## src/rtl/gtx_tx_sched.sv

```systemverilog
// rtl/gtx_tx_sched.sv - round-robin framed transmit scheduler for one 16-bit GTX TX lane
//
// Shares one 8b/10b TX lane among N_REQ requesters. Each granted burst is
// framed as SOF, data words, then EOF. A burst that reaches MAX_BURST words
// without a last flag is closed with the truncated EOF code. After every EOF
// at least MIN_GAP comma idles are sent. Every cycle that carries nothing
// else also carries a comma idle, which keeps the far end aligned.
//
// Ports:
//   clk_i           TX user clock (gt0_txusrclk2)
//   rst_i           asynchronous active-high reset
//   link_up_i       TX reset done, synchronous to clk_i
//   req_valid_i     per-requester data valid
//   req_last_i      per-requester last word of frame
//   req_data_i      per-requester data, requester k at [16k+15:16k]
//   req_ready_o     per-requester accept, one-hot to the granted requester
//   gt_txdata_o     registered lane word, byte [7:0] is sent first
//   gt_txcharisk_o  registered K flags, bit 0 qualifies [7:0]
//   busy_o          high whenever the scheduler is not in IDLE
//   frame_cnt_o     normal EOFs sent          (GTX_TX_SCHED_STATS_EN only)
//   trunc_cnt_o     truncated EOFs sent       (GTX_TX_SCHED_STATS_EN only)
//   abort_cnt_o     frames aborted by link drop (GTX_TX_SCHED_STATS_EN only)
//
// Optional macro: GTX_TX_SCHED_STATS_EN adds the three wrapping statistics counters.

module gtx_tx_sched #(
    parameter int N_REQ     = 2,
    parameter int MAX_BURST = 64,
    parameter int MIN_GAP   = 2
) (
    input  logic                 clk_i,
    input  logic                 rst_i,
    input  logic                 link_up_i,
    input  logic [N_REQ-1:0]     req_valid_i,
    input  logic [N_REQ-1:0]     req_last_i,
    input  logic [16*N_REQ-1:0]  req_data_i,
    output logic [N_REQ-1:0]     req_ready_o,
    output logic [15:0]          gt_txdata_o,
    output logic [1:0]           gt_txcharisk_o,
`ifdef GTX_TX_SCHED_STATS_EN
    output logic [15:0]          frame_cnt_o,
    output logic [15:0]          trunc_cnt_o,
    output logic [15:0]          abort_cnt_o,
`endif
    output logic                 busy_o
);

    localparam int IDX_W = (N_REQ > 1) ? $clog2(N_REQ) : 1;
    localparam int CNT_W = $clog2(MAX_BURST + 1);

    localparam logic [15:0] IDLE_WORD  = 16'h50BC;
    localparam logic [1:0]  IDLE_K     = 2'b01;
    localparam logic [15:0] EOF_WORD   = 16'hBCFD;
    localparam logic [15:0] TRUNC_WORD = 16'hBCFE;
    localparam logic [1:0]  EOF_K      = 2'b11;

    typedef enum logic [1:0] {
        ST_IDLE,
        ST_DATA,
        ST_EOF,
        ST_GAP
    } state_t;

    state_t             state_q, state_n;
    logic [IDX_W-1:0]   grant_q, grant_n;
    logic [IDX_W-1:0]   rr_q, rr_n;
    logic [CNT_W-1:0]   burst_q, burst_n;
    logic [3:0]         gap_q, gap_n;
    logic               trunc_q, trunc_n;
    logic [15:0]        txdata_q, txdata_n;
    logic [1:0]         txk_q, txk_n;

    // Round-robin search: walking offsets from high to low lets the lowest
    // offset from the pointer overwrite any later candidate.
    logic               found;
    logic [IDX_W-1:0]   pick;
    logic [IDX_W-1:0]   probe;

    always_comb begin
        found = 1'b0;
        pick  = '0;
        probe = '0;
        for (int i = N_REQ - 1; i >= 0; i--) begin
            probe = IDX_W'((int'(rr_q) + i) % N_REQ);
            if (req_valid_i[probe]) begin
                found = 1'b1;
                pick  = probe;
            end
        end
    end

    // Granted requester's stream, selected with constant slices only.
    logic        sel_valid;
    logic        sel_last;
    logic [15:0] sel_data;

    always_comb begin
        sel_valid = 1'b0;
        sel_last  = 1'b0;
        sel_data  = '0;
        for (int k = 0; k < N_REQ; k++) begin
            if (grant_q == IDX_W'(k)) begin
                sel_valid = req_valid_i[k];
                sel_last  = req_last_i[k];
                sel_data  = req_data_i[16*k +: 16];
            end
        end
    end

    // Ready is gated by link_up_i so no word is handshaken on the cycle the
    // frame is being aborted.
    always_comb begin
        req_ready_o = '0;
        for (int k = 0; k < N_REQ; k++) begin
            req_ready_o[k] = (state_q == ST_DATA) && link_up_i && (grant_q == IDX_W'(k));
        end
    end

    always_comb begin
        state_n  = state_q;
        grant_n  = grant_q;
        rr_n     = rr_q;
        burst_n  = burst_q;
        gap_n    = gap_q;
        trunc_n  = trunc_q;
        txdata_n = IDLE_WORD;
        txk_n    = IDLE_K;

        if (!link_up_i) begin
            // Abort without EOF; the round-robin pointer survives.
            state_n = ST_IDLE;
            burst_n = '0;
            gap_n   = '0;
        end else begin
            case (state_q)
                ST_IDLE: begin
                    if (found) begin
                        grant_n  = pick;
                        rr_n     = IDX_W'((int'(pick) + 1) % N_REQ);
                        burst_n  = '0;
                        txdata_n = {{(8-IDX_W){1'b0}}, pick, 8'hFB};
                        txk_n    = 2'b01;
                        state_n  = ST_DATA;
                    end
                end
                ST_DATA: begin
                    // A stalled requester leaves an in-frame idle bubble.
                    if (sel_valid) begin
                        txdata_n = sel_data;
                        txk_n    = 2'b00;
                        burst_n  = burst_q + 1'b1;
                        if (sel_last) begin
                            trunc_n = 1'b0;
                            state_n = ST_EOF;
                        end else if (burst_q == CNT_W'(MAX_BURST - 1)) begin
                            trunc_n = 1'b1;
                            state_n = ST_EOF;
                        end
                    end
                end
                ST_EOF: begin
                    txdata_n = trunc_q ? TRUNC_WORD : EOF_WORD;
                    txk_n    = EOF_K;
                    burst_n  = '0;
                    gap_n    = '0;
                    state_n  = ST_GAP;
                end
                ST_GAP: begin
                    if (gap_q == 4'(MIN_GAP - 1)) begin
                        gap_n   = '0;
                        state_n = ST_IDLE;
                    end else begin
                        gap_n = gap_q + 4'd1;
                    end
                end
                default: begin
                    state_n = ST_IDLE;
                end
            endcase
        end
    end

    always_ff @(posedge clk_i or posedge rst_i) begin
        if (rst_i) begin
            state_q  <= ST_IDLE;
            grant_q  <= '0;
            rr_q     <= '0;
            burst_q  <= '0;
            gap_q    <= '0;
            trunc_q  <= 1'b0;
            txdata_q <= IDLE_WORD;
            txk_q    <= IDLE_K;
        end else begin
            state_q  <= state_n;
            grant_q  <= grant_n;
            rr_q     <= rr_n;
            burst_q  <= burst_n;
            gap_q    <= gap_n;
            trunc_q  <= trunc_n;
            txdata_q <= txdata_n;
            txk_q    <= txk_n;
        end
    end

    assign gt_txdata_o    = txdata_q;
    assign gt_txcharisk_o = txk_q;
    assign busy_o         = (state_q != ST_IDLE);

`ifdef GTX_TX_SCHED_STATS_EN
    logic [15:0] frame_cnt_q;
    logic [15:0] trunc_cnt_q;
    logic [15:0] abort_cnt_q;

    // EOF codes are counted on the edge that registers them; an abort is a
    // link drop while a frame has started but its EOF has not been sent.
    always_ff @(posedge clk_i or posedge rst_i) begin
        if (rst_i) begin
            frame_cnt_q <= '0;
            trunc_cnt_q <= '0;
            abort_cnt_q <= '0;
        end else begin
            if (!link_up_i && (state_q == ST_DATA || state_q == ST_EOF)) begin
                abort_cnt_q <= abort_cnt_q + 16'd1;
            end
            if (link_up_i && state_q == ST_EOF) begin
                if (trunc_q) begin
                    trunc_cnt_q <= trunc_cnt_q + 16'd1;
                end else begin
                    frame_cnt_q <= frame_cnt_q + 16'd1;
                end
            end
        end
    end

    assign frame_cnt_o = frame_cnt_q;
    assign trunc_cnt_o = trunc_cnt_q;
    assign abort_cnt_o = abort_cnt_q;
`endif

endmodule

```

## config.mk

```make
export PLATFORM = ihp-sg13g2
export DESIGN_NAME = gtx_tx_sched
export DESIGN_NICKNAME = d
export VERILOG_FILES = /design/src/rtl/gtx_tx_sched.sv
export SDC_FILE = /design/constraint.sdc
export NUM_CORES = 1
export LEC_CHECK = 0
export BUFFER_PORTS_ARGS = -buffer_cell sg13g2_buf_2
export CAP_MARGIN = 0
export CELL_PAD_IN_SITES_DETAIL_PLACEMENT = 2
export CELL_PAD_IN_SITES_GLOBAL_PLACEMENT = 2
export CORE_MARGIN = 20
export CORE_UTILIZATION = 35
export CTS_CLUSTER_SIZE = 4
export DETAILED_ROUTE_END_ITERATION = 12
export PLACE_DENSITY = 0.95
export SYNTH_ARGS = -nofsm -noshare
export SYNTH_HDL_FRONTEND = slang
export SYNTH_SLANG_ARGS = --single-unit
```

## constraint.sdc

```tcl
create_clock -name clk_i -period 2 [get_ports clk_i]
set_clock_uncertainty 0.1 [all_clocks]
set_input_delay 0.4 -clock clk_i [delete_from_list [all_inputs] [get_ports clk_i]]
set_output_delay 0.4 -clock clk_i [all_outputs]
set_load 0.02 [all_outputs]
```

## Word level (Yosys, flattened, before mapping)

Cells that the tools add are included.

| cells by class | value |
|---|---|
| add/subtract/negate cells | 4 |
| $mul | 0 |
| divide/modulo/power cells | 0 |
| magnitude comparators | 2 |
| equal/unequal tests | 11 |
| shift-type cells | 0 |
| mux-type cells | 35 |
| bitwise operators | 1 |
| reductions and logical operators | 10 |

Operators with widths:

| cell | number |
|---|---|
| $mux 16 | 3 |
| $pmux 16 s3 | 1 |
| $mux 7 | 3 |
| $pmux 7 s3 | 1 |
| $mux 2 | 8 |
| $mux 15 | 1 |
| $mux 1 | 13 |
| $ne 3x3->1 const B | 3 |
| $mux 4 | 2 |
| $pmux 2 s4 | 1 |
| $pmux 4 s2 | 1 |
| $reduce_and 4->1 | 2 |
| $add 7x1->7 const B | 1 |
| $eq 7x6->1 const B | 1 |
| $reduce_and 3->1 | 2 |
| $add 4x1->4 const B | 1 |
| $eq 2x2->1 const B | 2 |
| $eq 4x1->1 const B | 1 |
| $lt 1x2->1 const B | 2 |
| $ne 4x1->1 const B | 1 |
| $ne 4x3->1 const B | 1 |
| $pmux 2 s2 | 1 |
| $reduce_bool 2->1 | 2 |
| $logic_and 1x1->1 | 3 |
| 5 further kinds | 6 |

| word-level totals | value |
|---|---|
| flip-flop bits (word level) | 34 |
| bits in latches | 0 |
| memory bits (writable) | 0 |
| memory bits (read-only) | 0 |
| input bits | 39 |
| output and inout port bits | 21 |
| logic and storage cells | 71 |
| memories kept | 0 |

## Depth between registers and ports, before layout

Gate-level depths: netlist of the first run.

| logic depth | value |
|---|---|
| word-level depth | 8 |
| gate-level depth with buffers | 6 |
| gate-level depth less buffers | 5 |

## Least setup slack after synthesis of the first run

OpenSTA, ideal clock, no wires.

| timing path | value |
|---|---|
| path kind | input -> output |
| from | input link_up_i |
| to | output req_ready_o[0] |
| arrival time | 0.827 ns |
| data required time | 1.500 ns |
| path slack | 0.673 ns |
| stages | 3 |
| path buffers | 1 |
| path through | nand3b_1 buf_1 nor2_1 |

| between the ends | value |
|---|---|
| word-level cells in the longest chain between the ends | 2 |

Ends and longest elaborated chain:

| what | RTL line | text |
|---|---|---|
| from (decl) | 33 | `input logic link_up_i,` |
| $logic_and 1x1->1 (2 in a row) | 115 | `req_ready_o[k] = (state_q == ST_DATA) && link_up_i && (grant_q == IDX_W'(k));` |
| to (decl) | 37 | `output logic [N_REQ-1:0] req_ready_o,` |

No other way between the ends.

## Worst setup path in the final report of the first run

| timing path | value |
|---|---|
| from | register state_q[1] |
| to | output req_ready_o[1] |

| between the ends | value |
|---|---|
| word-level cells in the longest chain between the ends | 3 |

Ends and longest elaborated chain:

| what | RTL line | text |
|---|---|---|
| from (decl) | 64 | `state_t state_q, state_n;` |
| from (signal assigned) | 194 | `state_q <= state_n;` |
| $eq 2x1->1 | 115 |  |
| $logic_and 1x1->1 (2 in a row) | 115 |  |

No other way between the ends.

==> run metrics, run 1 <==
core area 0.00858 mm2; Hold-fix buffers, CTS 0; Synth cell types 24; first-pass GRT wire length 12100 um; Cell Area, Synth 0.00314 mm2; H-tree depth 3; Area contributors post-synth dfrbpq_1 (53%), o21ai_1 (8.9%), mux2_1 (6.9%), nor2_1 (5.8%), a21oi_1 (3.5%); Cell Rows 24; die area 0.0182 mm2; setup ws final 0.371 ns; Final Hold Fails 0; run status finished clean; gr usage total 0.0626; routed vias/inst 5.92; die height 135 um; max_slew headroom 0.881; Place WS 0.323 ns; Sink Count 34; clock period minus worst slack 1.63 ns; worst skew pair latency 0.23 ns; WL/cell 29.4 um; leakage power 303 nW; final net count 308; area leader, netlist dfrbpq_1; synth warn 1; area share of the largest cell type after synthesis 0.530; DP Wirelength 6420 um; number of I/O pins 60; register bit total from synthesis 34; worst path required time 1.50 ns; RSZ-0062 raised after global routing no; Setup crit end kind primary output; GRT overflow 0; # Post-CTS Setup Buffers 0; Bufs and invs on worst path 2; setup_tns 0 ns; max-fanout violation count 0; final setup fails 0; number of global-route vias before repair 1712; largest net degree at the start of global routing 9; Initial DRC Count 98; final WL 8010 um; maximum VDD drop 4.09 mV; CP arrival 1.13 ns; Crit Path Category register to primary output; DR pass1 iterations 4; TritonCTS clock tree done; Vias 1617; Worst Tran Pin Value 0.299 ns; die width 135 um; post-cts resize count 0; Post-Synthesis Cells 194; fmax 0.614 GHz; overall power 0.00201 W; proportion of layout cells with a drive suffix above 1 0.260; register area share after synthesis 0.530; slowest cell on the critical path dfrbpq_1; drt drc 0; CTS Root Cell buf_4; syn nets 233; Avg Inst Size Synth 16.2 um2; Max clock buf depth 2; delay of the slowest critical-path stage 0.25 ns; PwrDens 522 mW/mm2; fin crit share 0.814; critical path fanouts, max 8; Final Wtd Congestion 0.517; Hold Path Class register to register; antenna cells 0; fill count 591; Num CTS Buffers 9; Port Buf Inserts 59; Initial Util 0.367; initial antenna violation count 0; max_cap viols 0; Cell Chain, Critical Path nand3b_1, buf_1, nor2_1, buf_2; CTS clk-pin slew, worst paths 0.04 ns; Routed Antenna Nets 0; crit path launch type register; CP top delay family simple AND/OR/NAND/NOR gates; Synth-to-Final Area Change 22.9%; tapcell count 0; pins over their slew limit 0
-- power by group --
| part | internal [W] | switching, W | total, W |
|---|---|---|---|
| clock network | 0.000174 | 0.000177 | 0.000351 |
| logic | 0.000222 | 0.000309 | 0.000531 |
| registers | 0.00108 | 0.0000521 | 0.00113 |
| total | 0.00148 | 0.000538 | 0.00201 |
-- flip-flops by register name, summed over array words and instances (netlist names) --
| signal | flops |
|---|---|
| burst_q | 7 |
| gap_q | 4 |
| grant_q | 1 |
| gt_txcharisk_o | 2 |
| gt_txdata_o | 16 |
| rr_q | 1 |
| state_q | 2 |
| trunc_q | 1 |
-- worst min-delay path, cell delays in order, from the launching register on --
cell and delay [ns]:
dfrbpq_1 0.18, inv_1 0.04, a21oi_1 0.07
-- final timing paths --
check,from,endpoint,slack [ns],depth (start not counted)
worst max-delay path,state_q[1],req_ready_o[1],0.37,4
worst min-delay path,rr_q,rr_q,0.22,2
worst max register to register,state_q[1],burst_q[2],0.54,6
worst min register to register,rr_q,rr_q,0.22,2
max in group asynchronous,rst_i,gt_txdata_o[12],1.08,3
min in group asynchronous,rst_i,gt_txdata_o[11],0.41,2
-- kinds of logic (layout without fill, tap and decap cells) --
family,Yosys count,after routing,synth area share
multiplexers,12,12,0.0692
AND/OR/NAND/NOR,71,71,0.192
flip-flops,34,34,0.530
AO/OA/AOI/OAI,51,51,0.155
buffers and inverters,26,105,0.0542
-- layout make-up --
| type | instances | area [um2] | share of cell area |
|---|---|---|---|
| flip-flops and latches | 34 | 1670 | 0.431 |
| multi-input cells | 134 | 1310 | 0.339 |
| clock buffers | 9 | 131 | 0.0338 |
| inverters | 19 | 103 | 0.0268 |
| clock inverters | 6 | 32.7 | 0.00845 |
| repair buffers | 71 | 622 | 0.161 |
-- per-layer routing --
metal	wire (um)	up-vias	GRT usage	part of all wire
Metal2	4660	745	0.175	0.58
Metal1	-	838	-	-
Metal4	199	0	0	0.025
Metal5	0	-	0	0
Metal3	3150	34	0.0869	0.39
-- metrics by stage --
step	cells	hold WS, ns	utilization	area [um2]
2_1_floorplan	194	0.168	-	3140
5_1_grt	273	0.241	0.450	3860
3_5_place_dp	258	0.222	0.431	3700
3_3_place_gp	258	0.182	0.431	3700
4_1_cts	273	0.232	0.450	3860
6_report	273	0.222	0.450	3860
-- cells in the mapped netlist --
library cell	number
dfrbpq_1	34
o21ai_1	31
nor2_1	25
inv_1	19
nand2_1	13
a21oi_1	12
mux2_1	12
and2_1	7
buf_1	6
nand3_1	5
a22oi_1	4
nand2b_1	4
nand4_1	4
a21o_1	3
nor2b_1	3
and3_1	2
nor3_1	2
or2_1	2
a21oi_2	1
and4_2	1
buf_8	1
nand2_2	1
nand3b_1	1
nor4_1	1
-- placed cells by master (no fill, tap or decap), types with 3 or more instances in the layout --
cell and instances:
mux2_1 12, and2_1 7, buf_2 59, buf_1 12, a22oi_1 4, nand4_1 4
nand2_1 13, o21ai_1 31, dfrbpq_1 34, nand2b_1 4, nor2_1 25, nand3_1 5
a21o_1 3, buf_4 9, inv_1 25, a21oi_1 12, nor2b_1 3
(Power assumes the default switching activity.)
==> run 2: changes to the inputs <==
Settings changed: CORE_UTILIZATION 35 to 32, PLACE_DENSITY 0.95 to 0.9.
Clock period 2 ns to 1.5 ns, I/O delays scaled along.
==> run 2 against run 1 <==
Compared with the run above:
- total power is 34% higher
- largest power group unchanged
- final area grew 1.3%
- critical path depth is the same
==> run metrics, run 2 (synthesis gave the netlist of run 1 again) <==
run status finished clean; TritonCTS clock tree done; Final Hold Fails 0; Sink Count 34; proportion of layout cells with a drive suffix above 1 0.265; die height 139 um; number of I/O pins 60; max_cap viols 0; fmax 0.718 GHz; fin crit share 0.928; most frequent cells in the layout buf_2 (62), dfrbpq_1 (34), o21ai_1 (31); Num CTS Buffers 9; final WL 7790 um; first-pass GRT wire length 11900 um; Bufs and invs on worst path 3; Vias 1551; Core Util, Final 0.419; gr usage total 0.0567; Port Buf Inserts 59; pins over their slew limit 0; Final Wtd Congestion 0.519; CP top delay family buffers and inverters; Cell Chain, Critical Path buf_2, inv_1, nor2_1, buf_2; final net count 314; DP Wirelength 6320 um; Worst Tran Pin Value 0.241 ns; worst path required time 1.10 ns; Initial DRC Count 50; antenna cells 0; CTS clk-pin slew, worst paths 0.04 ns; cell mode on critical path buf_2; RSZ-0062 raised after global routing no; Setup crit end kind primary output; clock period minus worst slack 1.39 ns; max FFs per register 16; Routed Antenna Nets 0; number of global-route vias before repair 1657; delay of the slowest critical-path stage 0.26 ns; tapcell count 0; crit path launch type register; final setup fails 0; slowest cell on the critical path dfrbpq_1; routed vias/inst 5.56; commonest non-fill, non-tap cell in the layout buf_2; Max clock buf depth 2; fill count 663; die width 139 um; setup_tns 0 ns; max_slew headroom 0.904; maximum VDD drop 3.67 mV; largest net degree at the start of global routing 9; core area 0.00934 mm2; worst skew pair latency 0.23 ns; CP arrival 0.99 ns; die area 0.0194 mm2; CTS Root Cell buf_4; initial antenna violation count 0; PwrDens 691 mW/mm2; max-fanout violation count 0; Initial Util 0.337; leakage power 346 nW; WL/cell 27.9 um; Synth-to-Final Area Change 24.4%; overall power 0.00270 W; Hold Path Class input port to register; drt drc 0; DR pass1 iterations 4; Cell Rows 25; Crit Path Category register to primary output; GRT overflow 0; H-tree depth 3; Hold-fix buffers, CTS 0; critical path fanouts, max 8
-- run 2: changes by cell type in the layout (fill, tap and decap cells not counted), sizes merged --
cell  change
buf       +6
-- run 2: through the flow --
step	cells	hold slack, ns	instance area (um2)	setup WS [ns]
floorplan	194	0.168	3140	0.303
global placement	263	0.178	3740	0.223
detailed placement	263	0.192	3740	0.156
CTS	278	0.155	3900	0.0618
global route	279	0.145	3910	0.0180
finish	279	0.168	3910	0.108
-- run 2: cell type report --
class / count / area [um2] / share of cell area
flip-flops and latches: 34 / 1670 / 0.426
multi-input cells: 134 / 1310 / 0.334
repair buffers: 77 / 671 / 0.172
clock buffers: 9 / 131 / 0.0334
inverters: 19 / 103 / 0.0264
clock inverters: 6 / 32.7 / 0.00835
-- run 2: per-layer routing --
layer   vias to the layer above  routed length [um]  global-route usage  part of all wire
Metal5                        -                   0                   0                 0
Metal4                        0                  11                   0            0.0014
Metal3                        3                3030              0.0797              0.39
Metal2                      700                4750               0.157              0.61
Metal1                      848                   -                   -                 -
-- run 2: report_power, final --
part	total [W]	switching (W)	internal, W
sequential	0.00150	0.0000594	0.00144
clock	0.000465	0.000233	0.000232
combinational	0.000737	0.000428	0.000309
-- run 2: final timing paths --
| path | cells past startpoint | slack, ns | from | end |
|---|---|---|---|---|
| max | 4 | 0.11 | grant_q | req_ready_o[1] |
| min | 3 | 0.17 | link_up_i | state_q[1] |
| max reg2reg | 5 | 0.15 | burst_q[1] | gt_txdata_o[0] |
| min reg2reg | 2 | 0.21 | rr_q | rr_q |
| max in group asynchronous | 3 | 0.73 | rst_i | gt_txdata_o[2] |
| min in group asynchronous | 2 | 0.27 | rst_i | gt_txdata_o[10] |
-- run 2: timing repair --
action                                  in CTS  in global routing
gates cloned                                 0                  0
endpoints found under the setup margin       2                  2
pin swaps                                    0                  1
setup buffers                                0                  1
resized for setup                            1                  1
-- run 2: tightest hold or removal path: stages --
cell     delay (ns)
buf_2          0.09
o21ai_1        0.05
a21oi_1        0.03
==> run 3: changes to the inputs <==
Settings changed: CORE_UTILIZATION 32 to 33, CTS_BUF_LIST set to sg13g2_buf_2 sg13g2_buf_4 sg13g2_buf_8, PLACE_DENSITY 0.9 to 0.92.
==> run 3 against run 2 <==
Compared with the run above:
- routed wire length down 0.63%
- sequential share of layout area about the same
- clock power about the same
- sequential power about the same
- non-clock buffer count down 3
- first-iteration DRC count up 120%
- largest cell class unchanged
==> run metrics, run 3 (synthesis gave the netlist of run 1 again) <==
drt drc 0; tapcell count 0; critical path fanouts, max 8; most frequent cells in the layout buf_2 (59), dfrbpq_1 (34), o21ai_1 (31); WHS Path Cells 3; Crit Path Category register to primary output; maximum VDD drop 3.59 mV; fmax 0.743 GHz; RSZ-0062 raised after global routing no; Sink Count 34; Final Wtd Congestion 0.522; Port Buf Inserts 59; TritonCTS clock tree done; pins over their slew limit 0; leakage power 342 nW; Hold-fix buffers, CTS 0; CTS clk-pin slew, worst paths 0.04 ns; worst path required time 1.10 ns; Routed Antenna Nets 0; worst skew pair latency 0.23 ns; Initial DRC Count 110; Synth-to-Final Area Change 24.3%; Max clock buf depth 2; DP Wirelength 6280 um; max_slew headroom 0.907; number of I/O pins 60; Combinational Power Share 0.268; max FFs per register 16; number of global-route vias before repair 1692; core area 0.00921 mm2; delay of the slowest critical-path stage 0.25 ns; final setup fails 0; Hold Path Class input port to register; Worst Tran Pin Value 0.234 ns; sequential share of power 0.560; slowest cell on the critical path dfrbpq_1; setup slack, reg-to-reg 0.17 ns; GRT overflow 0; clock period minus worst slack 1.35 ns; fin crit share 0.898; Cell Chain, Critical Path nand3b_1, buf_1, nor2_1, buf_2; CTS Root Cell buf_4; Worst R2R Start grant_q; final WL 7740 um; DR pass1 iterations 4; proportion of layout cells with a drive suffix above 1 0.264; Place WS 0.154 ns; Setup crit end kind primary output; switching portion of total power 0.264; H-tree depth 3; P_sw 0.000711 W; Vias 1551; setup_tns 0 ns; Worst Hold End gt_txdata_o[7]; reg-to-reg critical path endpoint burst_q[3]; run status finished clean; setup ws final 0.153 ns; Num CTS Buffers 9; initial antenna violation count 0; max_cap viols 0; Cell Rows 25; die height 138 um; WL/cell 28.1 um; die width 138 um; die area 0.0189 mm2; first-pass GRT wire length 12000 um; fill count 628; antenna cells 0; CP arrival 0.95 ns; overall power 0.00269 W; internal power 0.00198 W; Final Hold Fails 0; Initial Util 0.341; post-cts resize count 0; routed vias/inst 5.62; worst reg-to-reg path cell count 6; clock share of power 0.172; crit path launch type register; gr usage total 0.0583; commonest non-fill, non-tap cell in the layout buf_2; largest net degree at the start of global routing 9; PwrDens 688 mW/mm2; Hold Path Origin req_data_i[23]; max-fanout violation count 0; final net count 311; # Post-CTS Setup Buffers 0
## run 3: worst max-delay path by stage
stage                endpoint  cells after the start        from
3_3_place_gp   gt_txdata_o[2]                      6   link_up_i
5_1_grt        req_ready_o[0]                      4  state_q[1]
4_1_cts        req_ready_o[1]                      4  state_q[1]
3_5_place_dp       burst_q[3]                      6   link_up_i
6_report       req_ready_o[1]                      4  state_q[1]
2_1_floorplan      burst_q[0]                      1       rst_i
## run 3: final cells by class
type	instances	area [um2]	share of cell area
Sequential cell	34	1670	0.426
Multi-Input combinational cell	134	1310	0.335
Timing Repair Buffer	74	668	0.171
Clock inverter	6	32.7	0.00836
Clock buffer	9	131	0.0334
Inverter	19	103	0.0265
## run 3: power groups by stage
stage | registers [W] | clock network, W | logic, W
global route | 0.00152 | 0.000512 | 0.000802
global placement | 0.00152 | 0 | 0.000714
CTS | 0.00151 | 0.000473 | 0.000740
finish | 0.00151 | 0.000462 | 0.000721
detailed placement | 0.00152 | 0 | 0.000734
floorplan | 0.00153 | 0 | 0.000468
## run 3: through the flow
| step | cells | instance area [um2] | utilization | hold WS [ns] |
|---|---|---|---|---|
| floorplan | 194 | 3140 | - | 0.168 |
| global placement | 261 | 3740 | 0.407 | 0.183 |
| detailed placement | 261 | 3740 | 0.407 | 0.203 |
| CTS | 276 | 3910 | 0.424 | 0.157 |
| global route | 276 | 3910 | 0.424 | 0.143 |
| finish | 276 | 3910 | 0.424 | 0.166 |
## run 3: critical path, delay by kind of cell, from the launching register on
kind	cells	cell delay [ns]
buf+inv	2	0.23
flops	1	0.25
simple gates	2	0.23
## run 3: routing by layer
| layer | wire length [um] | vias up | track usage | share of wire |
|---|---|---|---|---|
| Metal1 | - | 843 | - | - |
| Metal2 | 4780 | 693 | 0.165 | 0.62 |
| Metal3 | 2890 | 15 | 0.0792 | 0.37 |
| Metal4 | 75 | 0 | 0 | 0.0097 |
| Metal5 | 0 | - | 0 | 0 |
